`src/rtl/ram_access_ctrl.sv`:
```
// Pushbutton/switch front end for the dual-RAM display block: debounces three keys,
// keeps an address pointer and emits registered write strobes, including a 16-entry clear sweep.
module ram_access_ctrl #(
    parameter int DEBOUNCE_CYCLES = 500000
) (
    input  logic       clk,
    input  logic       rst,
    input  logic       key_wr,
    input  logic       key_inc,
    input  logic       key_clr,
    input  logic [3:0] sw_addr,
    input  logic       sw_sel,
    input  logic [1:0] sw_data,
    output logic       we,
    output logic [3:0] addr,
    output logic [1:0] din,
    output logic [3:0] ptr,
    output logic       busy
);

    localparam int NK      = 3;
    localparam int KEY_WR  = 0;
    localparam int KEY_INC = 1;
    localparam int KEY_CLR = 2;
    localparam int CW      = (DEBOUNCE_CYCLES > 1) ? $clog2(DEBOUNCE_CYCLES) : 1;
    localparam logic [CW-1:0] CNT_LAST = CW'(DEBOUNCE_CYCLES - 1);

    typedef enum logic [1:0] {CLEAR, IDLE, WRITE} state_t;

    logic [NK-1:0] key_raw;
    logic [NK-1:0] sync_p0, sync_p1;
    logic [NK-1:0] level, level_d, pulse;
    logic [CW-1:0] db_cnt [NK];

    state_t     state, state_n;
    logic [4:0] clr_cnt, clr_cnt_n;
    logic       sel_q, sel_n;
    logic       we_n, busy_n;
    logic [3:0] addr_n, ptr_n;
    logic [1:0] din_n;

    assign key_raw = {key_clr, key_inc, key_wr};

    // Stage 0/1: synchronizer, stage 2: debounce level, stage 3: registered rising-edge pulse
    always_ff @(posedge clk or posedge rst) begin
        if (rst) begin
            sync_p0 <= '0;
            sync_p1 <= '0;
            level   <= '0;
            level_d <= '0;
            pulse   <= '0;
            for (int k = 0; k < NK; k++) begin
                db_cnt[k] <= '0;
            end
        end else begin
            sync_p0 <= key_raw;
            sync_p1 <= sync_p0;
            level_d <= level;
            pulse   <= level & ~level_d;
            for (int k = 0; k < NK; k++) begin
                if (sync_p1[k] == level[k]) begin
                    db_cnt[k] <= '0;
                end else if (db_cnt[k] == CNT_LAST) begin
                    db_cnt[k] <= '0;
                    level[k]  <= ~level[k];
                end else begin
                    db_cnt[k] <= db_cnt[k] + CW'(1);
                end
            end
        end
    end

    always_ff @(posedge clk or posedge rst) begin
        if (rst) begin
            state   <= CLEAR;
            clr_cnt <= '0;
            sel_q   <= 1'b0;
            we      <= 1'b0;
            addr    <= '0;
            din     <= '0;
            ptr     <= '0;
            busy    <= 1'b1;
        end else begin
            state   <= state_n;
            clr_cnt <= clr_cnt_n;
            sel_q   <= sel_n;
            we      <= we_n;
            addr    <= addr_n;
            din     <= din_n;
            ptr     <= ptr_n;
            busy    <= busy_n;
        end
    end

    // Outputs are the registered image of the next-state values; key pulses are
    // only looked at in IDLE, so anything arriving during CLEAR or WRITE is dropped.
    always_comb begin
        state_n   = state;
        clr_cnt_n = clr_cnt;
        sel_n     = sel_q;
        we_n      = 1'b0;
        addr_n    = addr;
        din_n     = din;
        ptr_n     = ptr;
        busy_n    = 1'b0;
        unique case (state)
            CLEAR: begin
                busy_n = 1'b1;
                // clr_cnt[4] marks the extra cycle after address 15 is written
                if (clr_cnt[4]) begin
                    state_n   = IDLE;
                    busy_n    = 1'b0;
                    clr_cnt_n = '0;
                end else begin
                    we_n      = 1'b1;
                    addr_n    = clr_cnt[3:0];
                    din_n     = 2'b00;
                    clr_cnt_n = clr_cnt + 5'd1;
                end
            end
            IDLE: begin
                if (pulse[KEY_CLR]) begin
                    state_n   = CLEAR;
                    busy_n    = 1'b1;
                    clr_cnt_n = '0;
                end else if (pulse[KEY_WR]) begin
                    state_n = WRITE;
                    we_n    = 1'b1;
                    addr_n  = sw_sel ? ptr : sw_addr;
                    din_n   = sw_data;
                    sel_n   = sw_sel;
                end else if (pulse[KEY_INC]) begin
                    ptr_n = ptr + 4'd1;
                end
            end
            WRITE: begin
                state_n = IDLE;
                if (sel_q) begin
                    ptr_n = ptr + 4'd1;
                end
            end
            default: begin
                state_n   = CLEAR;
                busy_n    = 1'b1;
                clr_cnt_n = '0;
            end
        endcase
    end

endmodule
```
`config.mk`:
```
export PLATFORM = ihp-sg13g2
export DESIGN_NAME = ram_access_ctrl
export DESIGN_NICKNAME = d
export VERILOG_FILES = /design/src/rtl/ram_access_ctrl.sv
export SDC_FILE = /design/constraint.sdc
export NUM_CORES = 1
export LEC_CHECK = 0
export ABC_AREA = 1
export BUFFER_PORTS_ARGS = -buffer_cell sg13g2_buf_2
export CAP_MARGIN = 10
export CORE_MARGIN = 35
export CORE_UTILIZATION = 35
export CTS_BUF_LIST = sg13g2_buf_8
export DETAILED_ROUTE_END_ITERATION = 8
export HOLD_SLACK_MARGIN = 0.03
export PLACE_DENSITY = 0.57
export SLEW_MARGIN = 20
export SYNTH_ARGS = -nofsm -noshare
export SYNTH_HDL_FRONTEND = slang
export SYNTH_SLANG_ARGS = --single-unit
export TNS_END_PERCENT = 5
```
`constraint.sdc`:
```
create_clock -name clk -period 6.1 [get_ports clk]
set_input_delay 0.915 -clock clk [delete_from_list [all_inputs] [get_ports clk]]
set_output_delay 0.915 -clock clk [all_outputs]
set_load 0.01 [all_outputs]
```
# [Word level (Yosys, flattened, before mapping)]
# Cells that the tools add are included.
[op_classes] add_sub_neg=5 n_eq_ne=17 muxes=33 bitwise=10 n_reduce_logical=11
[op_table] cell="$mux W19" count=6
[op_table] cell="$add A19 B1 Y19 const B" count=3
[op_table] cell="$eq A19 B19 Y1 const B" count=3
[op_table] cell="$mux W4" count=8
[op_table] cell="$ne A2 B2 Y1 const B" count=8
[op_table] cell="$pmux W4 S2" count=2
[op_table] cell="$pmux W5 S3" count=1
[op_table] cell="$mux W2" count=6
[op_table] cell="$mux W5" count=2
[op_table] cell="$reduce_and A2 Y1" count=5
[op_table] cell="$not A1 Y1" count=8
[op_table] cell="$pmux W2 S3" count=1
[op_table] cell="$add A5 B1 Y5 const B" count=1
[op_table] cell="$reduce_and A5 Y1" count=1
[op_table] cell="$add A4 B1 Y4 const B" count=1
[op_table] cell="$mux W1" count=4
[op_table] cell="$pmux W2 S2" count=1
[op_table] cell="$reduce_and A4 Y1" count=1
[op_table] cell="$reduce_bool A2 Y1" count=2
[op_table] cell="$and A3 B3 Y3" count=1
[op_table] cell="$eq A1 B1 Y1" count=3
[op_table] cell="$ne A3 B3 Y1 const B" count=1
[op_table] cell="$not A3 Y3" count=1
[op_table] cell="$pmux W1 S3" count=1
[op_table] cell="other kinds (5)" count=5
[word_totals] register_bits=92 in_bits=12 out_inout_bits=12

# [Depth between registers and ports, before layout]
# Gate-level depths: netlist (run 1).
[depth] ltp_word=5 depth_mapped=10

# [Worst setup path after synthesis (run 1)]
# No wires, ideal clock.
[synth_timing] path_type="register -> register" startpoint="register db_cnt[38] (netlist name)" endpoint="register db_cnt[55] (netlist name)" setup_time_ns=0.119 arrival_ns=1.266 required_ns=5.981 slack_ns=4.716 stages_incl_launch_ff=10 n_path_buf=0 synth_period_minus_slack_ns=1.384 cell_sequence="dfrbpq_1 > nand2_2 > nor3_2 > nand4_1 > nor3_2 > nand4_1 > nor3_2 > and2_1 > a21oi_2 > nor2_2"
[synth_between] elab_chain_cells=3 word_cells_on_any_way=4
[synth_lines] element="start: declaration" line_no="33" source="logic [CW-1:0] db_cnt [NK];"
[synth_lines] element="start signal: indexed assignment" line_no="67" source="db_cnt[k] <= db_cnt[k] + CW'(1);"
[synth_lines] element="$add A19 B1 Y19 or $eq A19 B19 Y1 (tied branches)" line_no="67, 63"
[synth_lines] element="$mux W19 (*)" line_no="63" source="end else if (db_cnt[k] == CNT_LAST) begin"
[synth_lines] element="$mux W19 (*)" line_no="61" source="if (sync_p1[k] == level[k]) begin"
# Every way passes the cells marked *; elsewhere a longest branch is shown, timed or not.
# A chain may end at the register's enable or synchronous reset.

==> results.toml, run 1 <==
[outcome]
status = "complete, but fails checks"
violations = "max-fanout violations"

[synth]
yosys_warnings = 1
avgSynthCellArea_um2 = 16.6
synth.distinct_cells = 23
syn-num-nets = 457
netlist.area_leader.share_pct = 61.1
synth_top_area_cell = "dfrbpq_1"
synthCells = 445
syn_area_um2 = 7380
synth-seq-cells = 92
synth.area.top_cells = "dfrbpq_1, nor2_1, nor3_1, inv_1, nand2_1"
ys_seq_area_share_pct = 61.1
synth_flop_cell = "dfrbpq_1"

[sta]
finClkSkew_ns = 0.00563
finalCritPeriodShare_pct = 29.3
rsz0062_at_grt = "false"
fin_crit_ns = 1.78
tns_ns = 0
slew_viol_final = 0
hold_slack_ns = 0.194
layout_setup_ws_ns = 4.32
final-hold-violation-count = 0
drv_fanout = 1
timing.fmax_mhz = 560
slew_headroom_pct = 86.0
tightest_slew_ns = 0.351
finalSetupViolations = 0

[hold_path]
hp-class = "reg2reg"

[setup_path]
critPathMaxStageDelay_ns = 0.24
crit_type = "in2async"
rr_endpoint = "db_cnt[16]"
critPathMaxFanout = 8
rr_startpoint = "db_cnt[0]"
worst_path_max_delay_cell = "buf_1"
start_kind = "input pin"
cp.required_ns = 6.17
ff2ff_path_depth = 10
ff2ff_setup_slack_ns = 4.44
crit_chain = "buf_2, inv_1, buf_1, buf_1, buf_1, buf_1"
cp-end-kind = "async pin"
critPathLaunch = "rst"
crit_end = "db_cnt[55]"
critPathMostFrequentCell = "buf_1"
arrival_ns = 1.86

[detailed_routing]
antenna_left = 0
drt-initial-drc-count = 58
firstDrtPassIters = 4
wl_per_cell_um = 20.7
wirelength_um = 10400
remaining_drc_errors = 0
num_vias = 2888
viasPerCell = 5.74

[global_routing]
antenna_found_initial = 0
grt_pass1_vias = 2985
grt_overflow = 0
grt_max_degree = 17
grtUsageTotal_pct = 3.14
grt_pass1_wl_um = 17100

[pwr]
power-per-cell-area_nw_per_um2 = 147
vdd.ir_drop.worst_v = 0.00169
leakagePower_nw = 791

[floorplanning]
dieArea_um2 = 46300
rows = 37
start_util_pct = 36.4
fp.dieW_um = 215
tap_cells = 0
die_h_um = 215
core_area_um2 = 20300
io_pins = 24

[flow_run]
drv_cap = 0

[cts]
path_clk_slew_ns = 0.03
ctsResizeCount = 0
clk_latency_ns = 0.23
cts.sinks = 92
cts_tree = "done"
cts_buffers = 17
htree_levels = 4
root_buffer = "buf_8"
clockBufferDepth = 2
ctsHoldBuffers = 0
cts_setup_buffers = 0

[placement]
dp_slack_ns = 4.04
dp_cells = 482
gp_congestion = 0.486
port_buffers = 23
dp_hpwl_um = 8070

[layout]
fin_cells = 503
insertedDiodeCount = 0
area_growth_pct = 9.94
drive_gt1_share_pct = 12.1
final_core_util_pct = 40.0
multi_input_area_um2 = 2410
regArea_um2 = 4510
fin_nets = 513
num-fill-cells = 1254
## Yosys cell counts, types with 2 or more instances
cell type  count
a21oi_1       15
a22oi_1        6
buf_1          4
dfrbpq_1      92
inv_1         77
inv_2          2
nand2_1       39
nand2_2        5
nand2b_1       6
nand3_1       11
nand4_1       10
nor2_1        81
nor2b_1        5
nor2b_2        2
nor3_1        52
nor3_2        10
nor4_1         5
o21ai_1       13
xnor2_1        6
## state kept, by name (all words and copies together), names as in the netlist
name and cells:
ptr 4, state 2, addr 4, busy 1, we 1, sel_q 1, sync_p1 3, level 3
din 2, pulse 3, clr_cnt 5, sync_p0 3, level_d 3, db_cnt 57
## routing by layer
layer | up-vias | track usage [%] | wire length [µm]
Metal1 | 1618 | - | -
Metal2 | 1257 | 7.65 | 5860
Metal3 | 13 | 5.16 | 4520
Metal4 | 0 | 0 | 27
Metal5 | - | 0 | 0
## cell families after synthesis
family | after synthesis | share of synthesized area (%)
simple gates | 228 | 26.7
flops | 92 | 61.1
xor+xnor | 6 | 1.18
mux | 1 | 0.246
buf+inv | 83 | 6.27
compound gates | 35 | 4.52
## cells in the final DEF, fill, tap and decap left out, types with 6 or more instances in the layout
cell,count
a21oi_1,15
a22oi_1,6
buf_1,18
buf_2,23
buf_8,17
dfrbpq_1,92
inv_1,81
nand2_1,39
nand2b_1,6
nand3_1,11
nand4_1,10
nor2_1,81
nor3_1,52
nor3_2,10
o21ai_1,13
xnor2_1,6
## critical path, delay by kind of cell
family,cells,cell delay (ns)
buf+inv,6,0.93
## cell type report
cell class                      count  share of cell area [%]
Clock buffer                       17                    4.94
Clock inverter                      4                   0.268
Inverter                           79                    5.35
Multi-Input combinational cell    270                    29.7
Sequential cell                    92                    55.6
Timing Repair Buffer               41                    4.18
## power breakdown
| group | total (mW) | switching, mW | internal, mW |
|---|---|---|---|
| logic | 0.0226 | 0.0158 | 0.00681 |
| registers | 0.816 | 0.00212 | 0.814 |
| clock network | 0.350 | 0.144 | 0.205 |
## through the flow
step / power [mW] / instance area [µm²]
after floorplan: 0.840 / 7380
after global placement: 0.846 / 7690
after detailed placement: 0.847 / 7690
after CTS: 1.20 / 8110
after global routing: 1.22 / 8110
final: 1.19 / 8110
## how the worst min path moves through the flow
stage	startpoint	end	slack (ns)	depth (start not counted)
after floorplan	sync_p0[0]	sync_p1[0]	0.18	0
after global placement	sync_p0[0]	sync_p1[0]	0.19	0
after detailed placement	sync_p0[0]	sync_p1[0]	0.19	0
after CTS	sync_p0[0]	sync_p1[0]	0.20	0
after global routing	sync_p0[1]	sync_p1[1]	0.20	0
final	sync_p0[0]	sync_p1[0]	0.19	0
Power figures use the tool's default switching activity.
==> run 2, diff against run 1 <==
--- a/config.mk
+++ b/config.mk
@@ -5,7 +5,7 @@
 export SDC_FILE = /design/constraint.sdc
 export NUM_CORES = 1
 export LEC_CHECK = 0
-export ABC_AREA = 1
+export ABC_AREA = 0
 export BUFFER_PORTS_ARGS = -buffer_cell sg13g2_buf_2
 export CAP_MARGIN = 10
 export CORE_MARGIN = 35
@@ -13,7 +13,7 @@
 export CTS_BUF_LIST = sg13g2_buf_8
 export DETAILED_ROUTE_END_ITERATION = 8
 export HOLD_SLACK_MARGIN = 0.03
-export PLACE_DENSITY = 0.57
+export PLACE_DENSITY = 0.59
 export SLEW_MARGIN = 20
 export SYNTH_ARGS = -nofsm -noshare
 export SYNTH_HDL_FRONTEND = slang
==> constraint.sdc (replaced) <==
create_clock -name clk -period 1.6 [get_ports clk]
set_input_delay 0.24 -clock clk [delete_from_list [all_inputs] [get_ports clk]]
set_output_delay 0.24 -clock clk [all_outputs]
set_load 0.01 [all_outputs]
==> results.toml, run 2 <==
[setup_path]
cp-end-kind = "flop"
critPathMostFrequentCell = "nand4_1"
cp.required_ns = 1.71
start_kind = "flop"
crit_type = "reg2reg"
worst_path_max_delay_cell = "nor4_2"
critPathMaxFanout = 6
crit_chain = "nand4_1, nor4_2, nand4_1, a21oi_1"
critPathMaxStageDelay_ns = 0.34
arrival_ns = 1.31

[layout]
fin_nets = 486
most-common-layout-cells = "dfrbpq_1, nor2_1, xnor2_1"
area_growth_pct = 9.49
num-fill-cells = 1288
top_regs = "db_cnt x57, clr_cnt x5"
drive_gt1_share_pct = 9.45
largest_register_ffs = 57
final_common_cell = "dfrbpq_1"
insertedDiodeCount = 0
registers.top_by_ff_count = "db_cnt"

[synth]
synth_most_common_cell = "dfrbpq_1"
avgSynthCellArea_um2 = 18.6
synth_comb_area_leader = "simple AND/OR/NAND/NOR gates"
synth.area.top_cells = "dfrbpq_1, xnor2_1, nor2_1, xor2_1, nand3_1"
yosys.area_share.simple_pct = 22.0
synth-seq-cells = 92
synth_xor_area_share_pct = 9.14
synth_mux_area_share_pct = 2.33
syn-num-nets = 431
synth_top_area_cell = "dfrbpq_1"
synth.distinct_cells = 27
netlist_top_cells_count = "dfrbpq_1, nor2_1, xnor2_1, nand2_1, nand3_1"
ys_seq_area_share_pct = 57.9
netlist.area_leader.share_pct = 57.9
syn_area_um2 = 7780
synth_flop_cell = "dfrbpq_1"
synth_compound_area_share_pct = 5.85
yosys_warnings = 1
synthCells = 419

[flow_run]
drv_cap = 0

[global_routing]
grt_pass1_wl_um = 18100
grt_overflow = 0
grtUsageTotal_pct = 3.15
grt_max_degree = 17
grt_pass1_vias = 3060
antenna_found_initial = 0

[sta]
tns_ns = 0
finalCritPeriodShare_pct = 75.5
fin_crit_ns = 1.21
finClkSkew_ns = 0.00679
timing.fmax_mhz = 828
final-hold-violation-count = 0
rsz0062_at_grt = "false"
slew_headroom_pct = 86.8
tightest_slew_ns = 0.330
drv_fanout = 1
slew_viol_final = 0
finalSetupViolations = 0

[pwr]
power-per-cell-area_nw_per_um2 = 533
vdd.ir_drop.worst_v = 0.00605
leakagePower_nw = 846
p_total_mw = 4.54

[cts]
cts_buffers = 17
clockBufferDepth = 2
cts.sinks = 92
clk_latency_ns = 0.23
cts_tree = "done"
ctsHoldBuffers = 0
htree_levels = 4
path_clk_slew_ns = 0.03
ctsResizeCount = 0
cts_setup_buffers = 0
root_buffer = "buf_8"

[detailed_routing]
antenna_left = 0
firstDrtPassIters = 4
remaining_drc_errors = 0
metal2Wirelength_um = 5930
dr_wl_metal4_um = 134
wl_per_cell_um = 23.3
drt-initial-drc-count = 115
metal3_length_um = 5000
num_vias = 2949
wirelength_um = 11100
viasPerCell = 6.20

[hold_path]
hp-class = "in2reg"

[floorplanning]
core_area_um2 = 21400
fp.dieW_um = 219
rows = 38
tap_cells = 0
start_util_pct = 36.4
die_h_um = 219
dieArea_um2 = 48000
io_pins = 24

[placement]
port_buffers = 23
gp_congestion = 0.490
dp_hpwl_um = 8260

[outcome]
violations = "max-fanout violations"
status = "complete, but fails checks"
-- run 2: changes by cell type after synthesis, sizes merged, moves of 8 or more --
cell / delta
xnor2: +27
nand2: -18
nand3: +11
o21ai: +8
xor2: +16
inv: -59
or3: +11
mux2: +9
buf: +9
nor2: -29
nor4: +8
nor3: -51
-- run 2: routing by layer --
metal / global-route usage (%) / vias to the layer above / share of wire [%]
Metal5: 0 / - / 0
Metal4: 0.0268 / 0 / 1.2
Metal3: 5.30 / 32 / 45
Metal2: 7.50 / 1302 / 54
Metal1: - / 1615 / -
-- run 2: critical path: cells and delay by family, from the launching register on --
family           cells  cell delay [ns]
AO/OA/AOI/OAI        1             0.10
flip-flops           1             0.23
AND/OR/NAND/NOR      3             0.75
-- run 2: cells by family after synthesis --
| group | count (synthesis) |
|---|---|
| DFF | 92 |
| AOI/OAI and AO/OA | 48 |
| xor gates and xnor gates | 49 |
| muxes | 10 |
| and+or+nand+nor | 187 |
| buffers and inverters | 33 |
-- run 2: cell type report --
cell class	instances	area, µm²	area share, %
inverters	20	111	1.30
flip-flops and latches	92	4510	52.9
clock inverters	4	21.8	0.256
clock buffers	17	401	4.71
repair buffers	49	417	4.90
multi-input cells	294	3060	35.9
-- run 2: final timing paths --
check                            from         end  slack [ns]  cells after the start
max                         db_cnt[0]  db_cnt[16]        0.39                      4
min                           key_clr  sync_p0[2]         0.1                      1
max reg2reg                 db_cnt[0]  db_cnt[16]        0.39                      4
min reg2reg                sync_p0[2]  sync_p1[2]        0.19                      0
max in group asynchronous         rst  db_cnt[42]        0.83                      5
min in group asynchronous         rst  sync_p1[1]        0.26                      2
-- run 2: stage by stage --
stage	area (µm²)	hold slack, ns	cells	util, %	setup slack (ns)
3_5_place_dp	8100	0.184	455	37.9	0.392
2_1_floorplan	7780	0.184	419	-	0.349
3_3_place_gp	8100	0.186	455	37.9	0.459
5_1_grt	8520	0.0637	476	39.9	0.282
6_report	8520	0.0963	476	39.9	0.393
4_1_cts	8520	0.0771	476	39.9	0.382
-- run 2: power by group --
| group | switching (mW) | internal (mW) |
|---|---|---|
| combinational | 0.0572 | 0.0339 |
| sequential | 0.0161 | 3.11 |
| clock | 0.543 | 0.780 |
